**src/rtl/ccip_rpc_transmitter.sv**
```systemverilog
// NIC-to-CPU RPC transmitter: one CCI-P c1 WRLINE per RPC into per-flow rings.
// Optional flow-id range check: define CCIP_TX_FLOW_CHECK_EN.
package ccip_rpc_pkg;
  localparam int LMAX_CCIP_BATCH = 4;

  typedef logic [41:0] t_ccip_clAddr;

  typedef enum logic [1:0] {
    eVC_VA  = 2'h0,
    eVC_VL0 = 2'h1,
    eVC_VH0 = 2'h2,
    eVC_VH1 = 2'h3
  } t_ccip_vc;

  typedef enum logic [1:0] {
    eCL_LEN_1 = 2'h0,
    eCL_LEN_2 = 2'h1,
    eCL_LEN_4 = 2'h3
  } t_ccip_clLen;

  typedef enum logic [3:0] {
    eREQ_WRLINE_I = 4'h0,
    eREQ_WRLINE_M = 4'h1,
    eREQ_WRPUSH_I = 4'h2,
    eREQ_WRFENCE  = 4'h4,
    eREQ_INTR     = 4'h6
  } t_ccip_c1_req;

  typedef struct packed {
    logic [5:0]   rsvd2;
    t_ccip_vc     vc_sel;
    logic         sop;
    logic         rsvd1;
    t_ccip_clLen  cl_len;
    t_ccip_c1_req req_type;
    logic [5:0]   rsvd0;
    t_ccip_clAddr address;
    logic [15:0]  mdata;
  } t_ccip_c1_ReqMemHdr;

  typedef struct packed {
    t_ccip_c1_ReqMemHdr hdr;
    logic [511:0]       data;
    logic               valid;
  } t_if_ccip_c1_Tx;

  typedef struct packed {
    logic       valid;
    logic       update_flag;
    logic [5:0] rsvd;
  } RpcCtl;

  typedef struct packed {
    RpcCtl       ctl;
    logic [7:0]  num_of_args;
    logic [15:0] fn_id;
    logic [31:0] rpc_id;
  } RpcHdr;

  typedef struct packed {
    RpcHdr       hdr;
    logic [63:0] argv;
  } RpcPckt;

  typedef struct packed {
    RpcPckt rpc_data;
  } RpcIf;
endpackage

module single_clock_wr_ram #(
  parameter int DATA_WIDTH = 8,
  parameter int ADR_WIDTH  = 4
) (
  input  logic                  clk,
  input  logic                  we,
  input  logic [ADR_WIDTH-1:0]  waddr,
  input  logic [DATA_WIDTH-1:0] wdata,
  input  logic [ADR_WIDTH-1:0]  raddr,
  output logic [DATA_WIDTH-1:0] rdata
);
  logic [DATA_WIDTH-1:0] mem_q [2**ADR_WIDTH];

  // Read-during-write to one address returns the old word.
  always_ff @(posedge clk) begin
    if (we) mem_q[waddr] <= wdata;
    rdata <= mem_q[raddr];
  end
endmodule

module ccip_rpc_transmitter
  import ccip_rpc_pkg::*;
#(
  parameter int NIC_ID            = 0,
  parameter int LMAX_NUM_OF_FLOWS = 1
) (
  input  logic                         clk,
  input  logic                         reset,
  input  logic [LMAX_NUM_OF_FLOWS-1:0] number_of_flows,
  input  t_ccip_clAddr                 tx_base_addr,
  input  logic [LMAX_CCIP_BATCH-1:0]   l_tx_batch_size,
  input  logic                         start,
  input  logic                         initialize,
  output logic                         initialized,
  output logic                         error,
  input  logic                         sRx_c1TxAlmFull,
  output t_if_ccip_c1_Tx               sTx_c1,
  input  logic                         lb_select,
  output logic                         ccip_tx_ready,
  input  RpcIf                         rpc_in,
  input  logic                         rpc_in_valid,
  input  logic [LMAX_NUM_OF_FLOWS-1:0] rpc_flow_id_in,
  output logic                         pdrop_tx_flows_out
);
  localparam int unused_nic_id = NIC_ID;

  typedef logic [LMAX_NUM_OF_FLOWS-1:0] flow_t;

  typedef struct packed {
    logic                       parity;
    logic [LMAX_CCIP_BATCH-1:0] slot;
  } ptr_t;

  typedef enum logic [1:0] {
    ST_IDLE,
    ST_CLEAR,
    ST_DONE
  } init_st_t;

  init_st_t       st_q;
  flow_t          clr_addr_q;
  logic           initialized_q;
  logic           ready_q;
  logic           pdrop_q;
  logic           error_q;
  logic           s1_valid_q;
  flow_t          s1_flow_q;
  RpcPckt         s1_data_q;
  t_ccip_vc       s1_vc_q;
  logic           fwd_valid_q;
  flow_t          fwd_flow_q;
  ptr_t           fwd_ptr_q;
  t_if_ccip_c1_Tx tx_q;

  logic               flow_bad;
  logic               accept;
  logic               drop;
  ptr_t               ram_rdata;
  ptr_t               ptr_cur;
  ptr_t               ptr_nxt;
  logic               ram_we;
  flow_t              ram_waddr;
  ptr_t               ram_wdata;
  logic [LMAX_CCIP_BATCH-1:0] slot_max;
  RpcPckt             line_rpc;
  t_ccip_c1_ReqMemHdr line_hdr;

`ifdef CCIP_TX_FLOW_CHECK_EN
  assign flow_bad = rpc_flow_id_in > number_of_flows;
`else
  logic unused_nof;
  assign unused_nof = ^number_of_flows;
  assign flow_bad   = 1'b0;
`endif

  assign accept = rpc_in_valid & ready_q & ~flow_bad;
  assign drop   = rpc_in_valid & (~ready_q | flow_bad);

  single_clock_wr_ram #(
    .DATA_WIDTH(LMAX_CCIP_BATCH + 1),
    .ADR_WIDTH (LMAX_NUM_OF_FLOWS)
  ) u_ptr_ram (
    .clk  (clk),
    .we   (ram_we),
    .waddr(ram_waddr),
    .wdata(ram_wdata),
    .raddr(rpc_flow_id_in),
    .rdata(ram_rdata)
  );

  assign slot_max =
    LMAX_CCIP_BATCH'((32'd1 << l_tx_batch_size) - 32'd1);

  // The previous cycle's write-back is not yet visible in the RAM read.
  always_comb begin
    ptr_cur = ram_rdata;
    if (fwd_valid_q && fwd_flow_q == s1_flow_q) ptr_cur = fwd_ptr_q;
    ptr_nxt = ptr_cur;
    if (ptr_cur.slot == slot_max) begin
      ptr_nxt.slot   = '0;
      ptr_nxt.parity = ~ptr_cur.parity;
    end else begin
      ptr_nxt.slot = ptr_cur.slot + 1'b1;
    end
  end

  always_comb begin
    ram_we    = s1_valid_q;
    ram_waddr = s1_flow_q;
    ram_wdata = ptr_nxt;
    if (st_q == ST_CLEAR) begin
      ram_we    = 1'b1;
      ram_waddr = clr_addr_q;
      ram_wdata = '0;
    end
  end

  always_comb begin
    line_rpc = s1_data_q;
    line_rpc.hdr.ctl.update_flag = ~ptr_cur.parity;
    line_hdr          = '0;
    line_hdr.vc_sel   = s1_vc_q;
    line_hdr.sop      = 1'b1;
    line_hdr.cl_len   = eCL_LEN_1;
    line_hdr.req_type = eREQ_WRLINE_I;
    line_hdr.address  = tx_base_addr
                      + (t_ccip_clAddr'(s1_flow_q) << l_tx_batch_size)
                      + t_ccip_clAddr'(ptr_cur.slot);
    line_hdr.mdata    = 16'(s1_flow_q);
  end

  always_ff @(posedge clk or negedge reset) begin
    if (!reset) begin
      st_q          <= ST_IDLE;
      clr_addr_q    <= '0;
      initialized_q <= 1'b0;
    end else begin
      unique case (st_q)
        ST_IDLE: begin
          if (initialize && !initialized_q) begin
            st_q       <= ST_CLEAR;
            clr_addr_q <= '0;
          end
        end
        ST_CLEAR: begin
          clr_addr_q <= clr_addr_q + 1'b1;
          if (clr_addr_q == '1) begin
            st_q          <= ST_DONE;
            initialized_q <= 1'b1;
          end
        end
        ST_DONE: st_q <= ST_DONE;
        default: st_q <= ST_IDLE;
      endcase
    end
  end

  always_ff @(posedge clk or negedge reset) begin
    if (!reset) begin
      ready_q     <= 1'b0;
      pdrop_q     <= 1'b0;
      error_q     <= 1'b0;
      s1_valid_q  <= 1'b0;
      s1_flow_q   <= '0;
      s1_data_q   <= '0;
      s1_vc_q     <= eVC_VA;
      fwd_valid_q <= 1'b0;
      fwd_flow_q  <= '0;
      fwd_ptr_q   <= '0;
      tx_q        <= '0;
    end else begin
      ready_q <= initialized_q & start & ~sRx_c1TxAlmFull;
      pdrop_q <= drop;
      if (rpc_in_valid & ready_q & flow_bad) error_q <= 1'b1;
      s1_valid_q <= accept;
      if (accept) begin
        s1_flow_q <= rpc_flow_id_in;
        s1_data_q <= rpc_in.rpc_data;
        s1_vc_q   <= lb_select ? eVC_VA : eVC_VH0;
      end
      fwd_valid_q <= s1_valid_q;
      fwd_flow_q  <= s1_flow_q;
      fwd_ptr_q   <= ptr_nxt;
      tx_q.valid  <= s1_valid_q;
      if (s1_valid_q) begin
        tx_q.hdr  <= line_hdr;
        tx_q.data <= {{(512 - $bits(RpcPckt)){1'b0}}, line_rpc};
      end
    end
  end

  assign sTx_c1             = tx_q;
  assign initialized        = initialized_q;
  assign error              = error_q;
  assign ccip_tx_ready      = ready_q;
  assign pdrop_tx_flows_out = pdrop_q;
endmodule

```
**config.mk**
```make
export PLATFORM = asap7
export DESIGN_NAME = ccip_rpc_transmitter
export DESIGN_NICKNAME = d
export VERILOG_FILES = /design/src/rtl/ccip_rpc_transmitter.sv
export SDC_FILE = /design/constraint.sdc
export NUM_CORES = 1
export LEC_CHECK = 0
export ABC_AREA = 1
export BUFFER_PORTS_ARGS = -buffer_cell BUFx4_ASAP7_75t_R
export CORE_AREA = 1 1 26 26.2
export CORNER = BC
export CTS_BUF_LIST = BUFx8_ASAP7_75t_R
export DETAILED_ROUTE_END_ITERATION = 7
export DIE_AREA = 0 0 27 27.2
export GPL_TIMING_DRIVEN = 0
export PLACE_DENSITY = 0.82
export SLEW_MARGIN = 20
export SYNTH_ARGS = -nofsm -noshare
export SYNTH_HDL_FRONTEND = slang
export SYNTH_HIERARCHICAL = 1
export SYNTH_MINIMUM_KEEP_SIZE = 0
export SYNTH_SLANG_ARGS = --single-unit
```
**constraint.sdc**
```tcl
# times in ps, capacitances in fF
create_clock -name clk -period 1090 [get_ports clk]
set_clock_uncertainty 20 [all_clocks]
set_input_delay 327 -clock clk [delete_from_list [all_inputs] [get_ports clk]]
set_output_delay 327 -clock clk [all_outputs]
set_load 1 [all_outputs]
```
==> results by group, run 1 <==
Setup path
  – R2R Setup Slk: ~580 ps
  – Critical path endpoint category: flip-flop
  – Setup Crit Path Kind: input pin to flip-flop
  – Reg-to-Reg End: sTx_c1[560]$_DFFE_PN0P_
  – Crit. path cell count: 15
  – R2R cell count: 19
  – CP peak stage delay: approximately 76 ps
  – Max Fanout on Critical Path: 10
  – Cell family with most CP delay: adder cells
  – Worst-path cell chain: BUFx6f, BUFx2, NOR2x1, NAND2x1, FAx1, FAx1, INVx1, AO21x1, MAJx2, NAND3x1, AOI21x1, NOR2x2, NOR2x1, XNOR2x1, OAI21x1
  – Crit path buf inv count: 3
  – CP Launch Type: input pin
  – CP arrival: between 700 and 800 ps
  – Worst r2r src: s1_flow_q$_DFFE_PN0P_
  – Crit path launch: l_tx_batch_size[3]
  – WP data required: 1117 ps
  – Slowest-stage cell, CP: FAx1

CTS
  – Clock tree from TritonCTS: done
  – Hold buffer count at cts: 0
  – Setup Buffers After CTS: 0
  – CTS root buf: BUFx8
  – CTS Buffer Depth: 3
  – CTS sink cnt: 331
  – Cts repair resizes: 0
  – Clock latency on the worst-skew pair: between 60 and 70 ps
  – Inserted Clock Buffers: 40
  – H-tree levels: 2
  – Worst-path clk slew: roughly 12 ps

Hold path
  – Hold/Removal Path Class: flip-flop to flip-flop
  – Min-delay src: sTx_c1[584]$_DFFE_PN0P_
  – Hold Path Depth: 1
  – Worst Hold Endpoint: sTx_c1[584]$_DFFE_PN0P_

Job
  – Max-cap violation count: 0

Power
  – Cell Int Power: approximately 1400 µW
  – Gate power share: 0.423
  – Leak: approximately 0.18 µW
  – Part of the power in registers: 0.404
  – Overall Power: between 2000 and 2500 µW
  – NetSw: 691 µW
  – Peak VDD IR: ~1900 µV
  – Sw frac: 0.327
  – Pwr dens: between 5000 and 6000 nW/µm²
  – Clock power share: 0.172

Placement
  – PortBufs: 352
  – Detailed Place HPWL: around 5600 µm
  – Pre-CTS setup slack: between 300 and 400 ps
  – Cells after DPL: 3481
  – Routability cong.: 0.579

Die
  – I/O Pins: about 800
  – Initial Utilization: 0.455
  – Die X: 27 µm
  – FP Rows: 93
  – Total Die Area: approximately 730 µm²
  – Die height: 27.2 µm
  – Placeable Area: roughly 630 µm²

Yosys
  – XOR/XNOR share of the synthesized area: 0.0213
  – Compound-Gate Fraction of Synth Area: 0.154
  – Syn Inst Count: between 2000 and 2500
  – Post-synth ARST share: 0.955
  – Seq/Total Area, Yosys: 0.436
  – Top_reg_cell synth: DFFASRHQNx1
  – Post-Syn Area: roughly 280 µm²
  – Post-Syn Area per Cell: roughly 0.13 µm²
  – Adder-cell area share of the yosys netlist: 0.00450
  – Synthesized flop and latch total: 331
  – Synth warn: 33
  – Largest family of logic cells by synthesized area: simple AND/OR/NAND/NOR gates
  – Simple-gate portion of the synthesized area: 0.207
  – Synth unique cells: between 40 and 50

Final layout
  – Layout cell share with drive strength beyond 1: 0.312
  – Most frequent cells in the layout: BUFx2 (495), TIELOx1 (420), BUFx4 (351)
  – Syn-to-layout area delta: 29.7%
  – Ant diodes: 0
  – Nets: between 3000 and 4000
  – Most common cell after layout, fill and taps aside: BUFx2
  – Fillcell total: 3220
  – Cell Count, Final, Fillers Out: between 3000 and 4000

Global route
  – Vias in the first global route: between 15000 and 20000
  – Largest net degree at the start of global routing: between 100 and 150
  – Total track usage: 0.109
  – First-pass GRT wire length: 10200 µm
  – Total congestion overflow: 0

STA
  – Worst-margin pin slew: roughly 210 ps
  – Setup TNS: 0 ps
  – Fmax: roughly 1400 MHz
  – Final period util: 0.651
  – Min Tclk post-route: 710 ps
  – RSZ-0062 raised after global routing: false
  – Max-slew headroom at the worst pin: 0.357
  – # setup viols final: 0
  – Post-route setup slack: approximately 380 ps
  – Slew Viols, Final: 0
  – Final Hold Viols: 0

Detailed routing
  – Average wire per standard cell: just under 2 µm
  – DRC viols: 0
  – Wire length reported by the detailed router: just under 7000 µm
  – Initial drt markers: 409
  – Antenna-violating nets left: 0
  – Via Count: a little over 20000
  – Drt via density: 5.80
  – Detailed Routing Iterations Pass 1: 4

Outcome
  – Outcome: finished, final reports clean
==> power groups by stage <==
| stage | registers [µW] | logic (µW) | clock network [µW] |
|---|---|---|---|
| 2_1_floorplan | 852 | 580 | 0 |
| 3_3_place_gp | 864 | 883 | 0 |
| 3_5_place_dp | 864 | 892 | 0 |
| 4_1_cts | 855 | 896 | 369 |
| 5_1_grt | 864 | 938 | 384 |
| 6_report | 854 | 894 | 364 |
==> synthesized netlist by cell type (5+ instances only) <==
library cell / n / area [µm²]
FAx1: 5 / 1.02
AND4x1: 11 / 1.12
INVx1: 273 / 11.9
AO21x1: 294 / 25.7
AND2x2: 34 / 2.97
INVx2: 9 / 0.525
XNOR2x2: 7 / 1.12
OA21x2: 21 / 2.14
AND3x1: 30 / 2.62
DFFHQNx1: 15 / 4.37
AOI21x1: 68 / 7.93
NOR2x2: 13 / 1.90
NAND2x2: 8 / 1.17
NAND3x2: 6 / 1.75
NOR3x1: 19 / 3.05
BUFx6f: 5 / 0.729
NAND3x1: 35 / 5.61
DFFASRHQNx1: 316 / 120
XNOR2x1: 7 / 1.22
BUFx2: 495 / 36.1
NOR2x1: 320 / 28.0
NAND2x1: 96 / 8.40
OAI21x1: 62 / 7.23
AND5x1: 5 / 0.583
XOR2x2: 20 / 3.21
==> cells by family (layout without fill, tap and decap cells) <==
kind of cell | count (synthesis) | count (layout)
AOI/OAI and AO/OA | 451 | 451
adders and majority gates | 7 | 7
xor gates and xnor gates | 37 | 37
and+or+nand+nor | 587 | 587
other | 2 | 736
buffers and inverters | 792 | 1218
DFF | 331 | 331
==> metrics by stage <==
stage          hold slack (ps)   util  area [µm²]
2_1_floorplan             16.0      -         317
3_3_place_gp              17.3  0.572         358
3_5_place_dp              17.6  0.574         359
4_1_cts                   18.0  0.589         369
5_1_grt                   19.4  0.590         370
6_report                  18.3  0.590         370
==> registers in the layout (all words and copies together), names as in the netlist <==
register	count
ccip_tx_ready	1
clr_addr_q	1
fwd_flow_q	1
fwd_ptr_q	5
initialized	1
line_rpc	127
pdrop_tx_flows_out	1
s1_flow_q	1
s1_valid_q	1
s1_vc_q	1
sTx_c1	174
st_q	2
u_ptr_ram/mem_q	10
u_ptr_ram/rdata	5
==> worst max path at each step <==
| stage | end | slack [ps] |
|---|---|---|
| detailed placement | sTx_c1[552]$_DFFE_PN0P_ | 322 |
| global placement | sTx_c1[552]$_DFFE_PN0P_ | 327 |
| finish | sTx_c1[560]$_DFFE_PN0P_ | 380 |
| CTS | sTx_c1[560]$_DFFE_PN0P_ | 389 |
| floorplan | sTx_c1[547]$_DFFE_PN0P_ | 363 |
| global route | sTx_c1[560]$_DFFE_PN0P_ | 375 |
==> layout make-up <==
class | count | area, µm² | share of cell area
sequential | 331 | 124 | 0.336
timing repair buffer | 356 | 37.7 | 0.102
clock inverter | 24 | 1.49 | 0.00402
tie | 736 | 32.2 | 0.0871
multi-input combinational | 1082 | 110 | 0.297
buffer | 506 | 37.9 | 0.103
tap | 186 | 5.42 | 0.0147
clock buffer | 46 | 8.05 | 0.0218
inverter | 286 | 12.8 | 0.0347
==> per-layer routing <==
metal	vias to the layer above	track usage	part of all wire	wire length, µm
M5	0	0.0526	0.089	612
M3	1604	0.207	0.45	3100
M7	-	0	0	0
M4	568	0.0428	0.14	942
M2	10500	0.239	0.32	2230
M1	7938	-	-	-
M6	0	0	0	0
No activity file was read; power rests on OpenSTA's default activity.
==> inputs of run 2 (changes only) <==
Settings changed: CORE_AREA 1 1 26 26.2 to unset, CORE_UTILIZATION set to 48, DIE_AREA 0 0 27 27.2 to unset, PLACE_DENSITY 0.82 to 0.88.
Clock period 1090 ps to 610 ps, I/O delays scaled along.
==> run 2 against run 1 <==
Register-to-register slack worse by 480 ps; largest power group unchanged; critical path depth is the same; sequential power grew 79%; critical endpoint is now sTx_c1[552]$_DFFE_PN0P_; clock power up 74%; final cell count is 0.37% lower.
==> results by group, run 2 (synthesis gave the netlist of run 1 again) <==
Outcome
  – Outcome: finished, final reports clean

Setup path
  – CP Launch Type: input pin
  – Reg-to-Reg End: sTx_c1[552]$_DFFE_PN0P_
  – R2R Setup Slk: 107 ps (-477 ps)
  – Max Fanout on Critical Path: 10 (unchanged)
  – Worst r2r src: s1_flow_q$_DFFE_PN0P_
  – CP arrival: 584 ps (-153 ps)
  – R2R cell count: 20 (+1)
  – WP data required: 637 ps (-480 ps)
  – Critical path endpoint category: flip-flop
  – Setup Crit Path Kind: input pin to flip-flop

Power
  – Overall Power: 3770 µW (+78%)
  – NetSw: 1240 µW (+80%)
  – Pwr dens: 10200 nW/µm² (+79%)
  – Sw frac: 0.330 (+0.00328)
  – Cell Int Power: 2520 µW (+78%)
  – Part of the power in registers: 0.406 (+0.002)
  – Gate power share: 0.426 (+0.003)
  – Clock power share: 0.168 (-0.004)
  – Leak: 0.184 µW (-0.51%)
  – Peak VDD IR: 2940 µV (+53%)

Final layout
  – Max reg flops: 174 (unchanged)
  – Nets: 3526 (-0.028%)
  – Layout cell share with drive strength beyond 1: 0.313 (+0.00106)
  – Ant diodes: 0 (unchanged)
  – Fin area: 368 µm² (-0.39%)
  – Most common cell after layout, fill and taps aside: BUFx2
  – Most frequent cells in the layout: BUFx2 (495), TIELOx1 (420), BUFx4 (351)
  – Fillcell total: 2824 (-12%)
  – Syn-to-layout area delta: 29.2%

Die
  – Die X: 26.4 µm (-2.4%)
  – Initial Utilization: 0.488 (+0.0331)
  – Placeable Area: 584 µm² (-6.8%)
  – FP Rows: 89 (-4.3%)
  – Die height: 26.4 µm (-3.1%)
  – Total Die Area: 695 µm² (-5.4%)
  – I/O Pins: 780 (unchanged)

CTS
  – Inserted Clock Buffers: 40 (unchanged)
  – CTS root buf: BUFx8
  – CTS Buffer Depth: 3 (unchanged)
  – H-tree levels: 2 (unchanged)
  – Worst-path clk slew: 11 ps (about the same)
  – Clock tree from TritonCTS: done
  – Setup Buffers After CTS: 0 (unchanged)
  – Cts repair resizes: 0 (unchanged)
  – Hold buffer count at cts: 0 (unchanged)
  – CTS sink cnt: 331 (unchanged)
  – Clock latency on the worst-skew pair: 63 ps (about the same)

Global route
  – Largest net degree at the start of global routing: 100 (-17%)
  – Total track usage: 0.118 (+0.00872)
  – Total congestion overflow: 0 (unchanged)
  – First-pass GRT wire length: 10500 µm (+2.6%)
  – Vias in the first global route: 19200 (+2.3%)

Placement
  – Routability cong.: 0.585 (+1.0%)
  – DP Area: 359 µm² (about the same)
  – Detailed Place HPWL: 5750 µm (+2.6%)
  – PortBufs: 352 (unchanged)

STA
  – Worst hold slack: 18.5 ps (+0.260 ps)
  – Max-slew headroom at the worst pin: 0.211 (-0.146)
  – Worst-margin pin slew: 252 ps (+46.7 ps)
  – Final period util: 0.914
  – Final Hold Viols: 0 (unchanged)
  – Fmax: between 1500 and 2000 MHz
  – Slew Viols, Final: 0 (unchanged)
  – Min Tclk post-route: approximately 560 ps
  – # setup viols final: 0 (unchanged)
  – RSZ-0062 raised after global routing: false

Hold path
  – Hold Path Depth: 1 (unchanged)
  – Worst Hold Endpoint: sTx_c1[584]$_DFFE_PN0P_
  – Min-delay src: sTx_c1[584]$_DFFE_PN0P_
  – Hold/Removal Path Class: flip-flop to flip-flop

Detailed routing
  – Wl on M2: 2110 µm (-5.5%)
  – Drt via density: 5.93 (+2.3%)
  – Via Count: 21000 (+1.9%)
  – Antenna-violating nets left: 0 (unchanged)
  – DRC viols: 0 (unchanged)
  – Detailed Routing Iterations Pass 1: 4 (unchanged)
  – DR WL M3: 3280 µm (+6.1%)
  – Initial drt markers: 424 (+3.7%)
  – Average wire per standard cell: 1.97 µm (+1.9%)
  – Wire length reported by the detailed router: 6990 µm (+1.5%)
  – M4 WL post-DR: 1040 µm (+11%)

Job
  – Max-cap violation count: 0 (unchanged)
==> run 2: cell types whose count changed in the layout (fill, tap and decap cells not counted), sizes merged <==
cell	delta
INV	-1
CKINVDC	-1
BUF	-3
==> run 2: worst max-delay path, cell delays in order <==
cell,delay [ps]
BUFx6f,13
BUFx2,35
NOR2x1,35
NAND2x1,24
FAx1,74
FAx1,47
INVx1,10
AO21x1,17
MAJx2,25
NAND3x1,18
AOI21x1,27
NOR2x2,20
NOR2x2,14
XNOR2x1,20
OAI21x1,10
==> run 2: power by group through the flow <==
stage                     sequential (µW)  clock, µW  combinational, µW
after floorplan                      1520          0               1040
after global placement               1540          0               1580
after detailed placement             1550          0               1600
after CTS                            1530        641               1600
after global routing                 1550        668               1680
final                                1530        635               1600
==> run 2: per-layer routing <==
layer	share of wire	track usage
M5	0.079	0.0521
M6	0	0
M3	0.47	0.233
M4	0.15	0.0474
M2	0.30	0.250
M7	0	0
==> run 2: layout make-up <==
type	instances	area, µm²	area share
sequential	331	124	0.337
multi-input combinational	1082	110	0.299
buffer	506	37.9	0.103
timing repair buffer	355	37.0	0.100
tie	736	32.2	0.0874
inverter	286	12.8	0.0349
clock buffer	44	7.70	0.0209
tap	178	5.19	0.0141
clock inverter	22	1.28	0.00348
==> run 2: metrics by stage <==
step	setup TNS (ps)	worst slack, ps	cells	utilization
2_1_floorplan	0	26.9	2941	-
3_3_place_gp	-24.6	-7.67	3471	0.613
3_5_place_dp	-25.5	-8.67	3474	0.615
4_1_cts	0	56.9	3540	0.631
5_1_grt	0	40.5	3540	0.631
6_report	0	52.6	3540	0.631
==> run 2: how the worst max path moves through the flow <==
| stage | from | endpoint | slack, ps |
|---|---|---|---|
| floorplan | l_tx_batch_size[3] | sTx_c1[547]$_DFFE_PN0P_ | 27 |
| global placement | l_tx_batch_size[3] | sTx_c1[552]$_DFFE_PN0P_ | -8 |
| detailed placement | l_tx_batch_size[3] | sTx_c1[552]$_DFFE_PN0P_ | -9 |
| CTS | l_tx_batch_size[3] | sTx_c1[552]$_DFFE_PN0P_ | 57 |
| global route | l_tx_batch_size[3] | sTx_c1[552]$_DFFE_PN0P_ | 41 |
| finish | l_tx_batch_size[3] | sTx_c1[552]$_DFFE_PN0P_ | 53 |
==> inputs of run 3 (changes only) <==
Settings changed: CTS_BUF_LIST BUFx8_ASAP7_75t_R to BUFx4_ASAP7_75t_R.
Clock period 610 ps to 490 ps, I/O delays scaled along.
==> run 3 against run 2 <==
Combinational power rose by 26%; register-to-register slack got worse by 92 ps; utilization grew 0.24 points; sequential power grew 24%; non-clock buffer count rose by 10; die area unchanged; global-route usage barely moved; final area is 0.39% higher; first-iteration DRC count shrank 14%; largest cell class unchanged.
==> results by group, run 3 (synthesis gave the netlist of run 1 again) <==
Outcome
  – Outcome: finished, final reports clean

STA
  – Min Tclk post-route: 475 ps
  – Slew Viols, Final: 0 (unchanged)
  – # setup viols final: 0 (unchanged)
  – Final period util: 0.970
  – Worst-margin pin slew: 255 ps (+2.40 ps)
  – Setup TNS: 0 ps (unchanged)
  – Max-slew headroom at the worst pin: 0.204 (-0.00749)
  – Final Hold Viols: 0 (unchanged)
  – Fmax: approximately 2100 MHz

Detailed routing
  – Via Count: 21200 (+1.1%)
  – Drt via density: 5.93 (about the same)
  – Antenna-violating nets left: 0 (unchanged)
  – Initial drt markers: 363 (-14%)
  – Average wire per standard cell: 1.96 µm (-0.71%)
  – Detailed Routing Iterations Pass 1: 4 (unchanged)
  – Wire length reported by the detailed router: 7010 µm (+0.30%)
  – DRC viols: 0 (unchanged)

Setup path
  – R2R Setup Slk: 15 ps (-92 ps)
  – Worst-path cell chain: BUFx12f, INVx8, AO21x1, AO21x1, BUFx3, NAND2x1, OA21x2, BUFx2, FAx1, NAND2x1, INVx2, FAx1, INVx1, AO21x1, MAJx2, NAND3x1, AOI21x1, BUFx3, OAI21x1, XNOR2x1, AO21x2
  – Setup Crit Path Kind: flip-flop to flip-flop
  – Worst r2r src: s1_flow_q$_DFFE_PN0P_
  – Slowest-stage cell, CP: DFFASRHQNx1
  – Reg-to-Reg End: sTx_c1[548]$_DFFE_PN0P_
  – CP peak stage delay: 48 ps (-26 ps)
  – Critical path endpoint category: flip-flop
  – CP Launch Type: flip-flop
  – Most used cell, CP: AO21x1
  – Crit path capture: sTx_c1[548]$_DFFE_PN0P_
  – CP arrival: 517 ps (-67 ps)
  – Max Fanout on Critical Path: 10 (unchanged)
  – Crit path launch: s1_flow_q$_DFFE_PN0P_
  – R2R cell count: 21 (+5.0%)
  – WP data required: 532 ps (-105 ps)

Hold path
  – Hold Path Depth: 1 (unchanged)
  – Hold/Removal Path Class: flip-flop to flip-flop

Global route
  – Grt M3 use: 0.234 (+0.000721)
  – Total congestion overflow: 0 (unchanged)
  – GR Layer Usage M4: 0.0492 (+0.00177)
  – Total track usage: 0.118 (+0.000360)
  – Most crowded layer after global routing: M2
  – First-pass GRT wire length: 10500 µm (+0.38%)
  – Largest net degree at the start of global routing: 123 (+23%)
  – M2 Use GR: 0.249 (-0.000487)
  – Vias in the first global route: 19300 (+0.42%)

Final layout
  – Nets: 3552 (+0.74%)
  – Fillcell total: 2896 (+2.5%)
  – Ant diodes: 0 (unchanged)
  – Fin area: 370 µm² (+0.39%)
  – Max reg flops: 174 (unchanged)
  – Syn-to-layout area delta: 29.7%
  – Layout cell share with drive strength beyond 1: 0.324 (+0.0111)
  – Most common cell after layout, fill and taps aside: BUFx2
  – Final core occ: 0.633 (+0.00245)
  – Most frequent cells in the layout: BUFx2 (493), BUFx4 (430), TIELOx1 (420)

CTS
  – Inserted Clock Buffers: 56 (+40%)
  – Clock tree from TritonCTS: done
  – CTS Buffer Depth: 3 (unchanged)
  – H-tree levels: 2 (unchanged)
  – CTS root buf: BUFx4
  – Worst-path clk slew: 13 ps (+2 ps)
  – Clock latency on the worst-skew pair: 77 ps (+14 ps)
  – CTS sink cnt: 331 (unchanged)

Die
  – Die X: 26.4 µm (unchanged)
  – FP Rows: 89 (unchanged)
  – Die height: 26.4 µm (unchanged)
  – Initial Utilization: 0.488 (unchanged)
  – Total Die Area: 695 µm² (unchanged)
  – Placeable Area: 584 µm² (unchanged)
  – I/O Pins: 780 (unchanged)

Job
  – Max-cap violation count: 0 (unchanged)

Power
  – Pwr dens: 12600 nW/µm² (+24%)
  – Peak VDD IR: 3740 µV (+27%)
  – Leak: 0.184 µW (+0.39%)

Placement
  – DP Area: 359 µm² (about the same)
  – Detailed Place HPWL: 5710 µm (-0.86%)
  – Routability cong.: 0.595 (+1.8%)
  – PortBufs: 352 (unchanged)
## run 3: cell types whose count changed in the layout (fill, tap and decap cells not counted), sizes merged
| cell | previous run | this run |
|---|---|---|
| BUF | 905 | 950 |
| INV | 308 | 299 |
## run 3: area by class of cell
class	instances	area, µm²	share of cell area
clock buffer	79	8.06	0.0218
tap	178	5.19	0.0140
tie	736	32.2	0.0871
inverter	286	12.9	0.0348
buffer	506	38.2	0.103
timing repair buffer	365	38.1	0.103
sequential	331	124	0.336
multi-input combinational	1082	110	0.298
clock inverter	13	0.846	0.00229
## run 3: routing by layer
metal  up-vias  routed length [µm]
M3        1894                3280
M4         585                1030
M2       10700                2140
M5           8                 548
M6           2                   0
M1        7995                   -
M7           -                   3
## run 3: per-stage QoR
stage | setup WS (ps) | hold slack (ps) | total power [µW] | std cells
5_1_grt | -2.86 | 20.1 | 4830 | 3576
3_3_place_gp | -46.9 | 17.2 | 3880 | 3471
4_1_cts | 1.61 | 17.7 | 4670 | 3569
6_report | 14.9 | 18.3 | 4680 | 3576
3_5_place_dp | -49.2 | 17.2 | 3910 | 3473
2_1_floorplan | -16.7 | 16.0 | 3190 | 2941
## run 3: worst min-delay path by stage
stage	startpoint	endpoint
global placement	sTx_c1[584]$_DFFE_PN0P_	sTx_c1[584]$_DFFE_PN0P_
detailed placement	sTx_c1[584]$_DFFE_PN0P_	sTx_c1[584]$_DFFE_PN0P_
global route	sTx_c1[584]$_DFFE_PN0P_	sTx_c1[584]$_DFFE_PN0P_
floorplan	sTx_c1[584]$_DFFE_PN0P_	sTx_c1[584]$_DFFE_PN0P_
CTS	sTx_c1[584]$_DFFE_PN0P_	sTx_c1[584]$_DFFE_PN0P_
finish	sTx_c1[584]$_DFFE_PN0P_	sTx_c1[584]$_DFFE_PN0P_
## run 3: worst max-delay path: cells and delay by family, from the launching register on
family | cells | cell delay (ps)
compound gates | 7 | 113
xor+xnor | 1 | 21
fa+ha+maj | 3 | 95
buf+inv | 7 | 109
flops | 1 | 48
simple gates | 3 | 47
## run 3: what timing repair did
action	in CTS	in global routing
hold buffers	0	0
hold endpoints to repair	0	0
endpoints found under the setup margin	13	16
pin swaps	6	5
gates cloned	0	0
setup buffers	4	5
resized for setup	0	1
## run 3: power breakdown
group | total [µW] | leakage, µW | switching, µW | internal [µW]
sequential | 1900 | 0.0381 | 264 | 1640
clock | 764 | 0.00653 | 374 | 390
combinational | 2010 | 0.140 | 916 | 1100
total | 4680 | 0.184 | 1550 | 3120
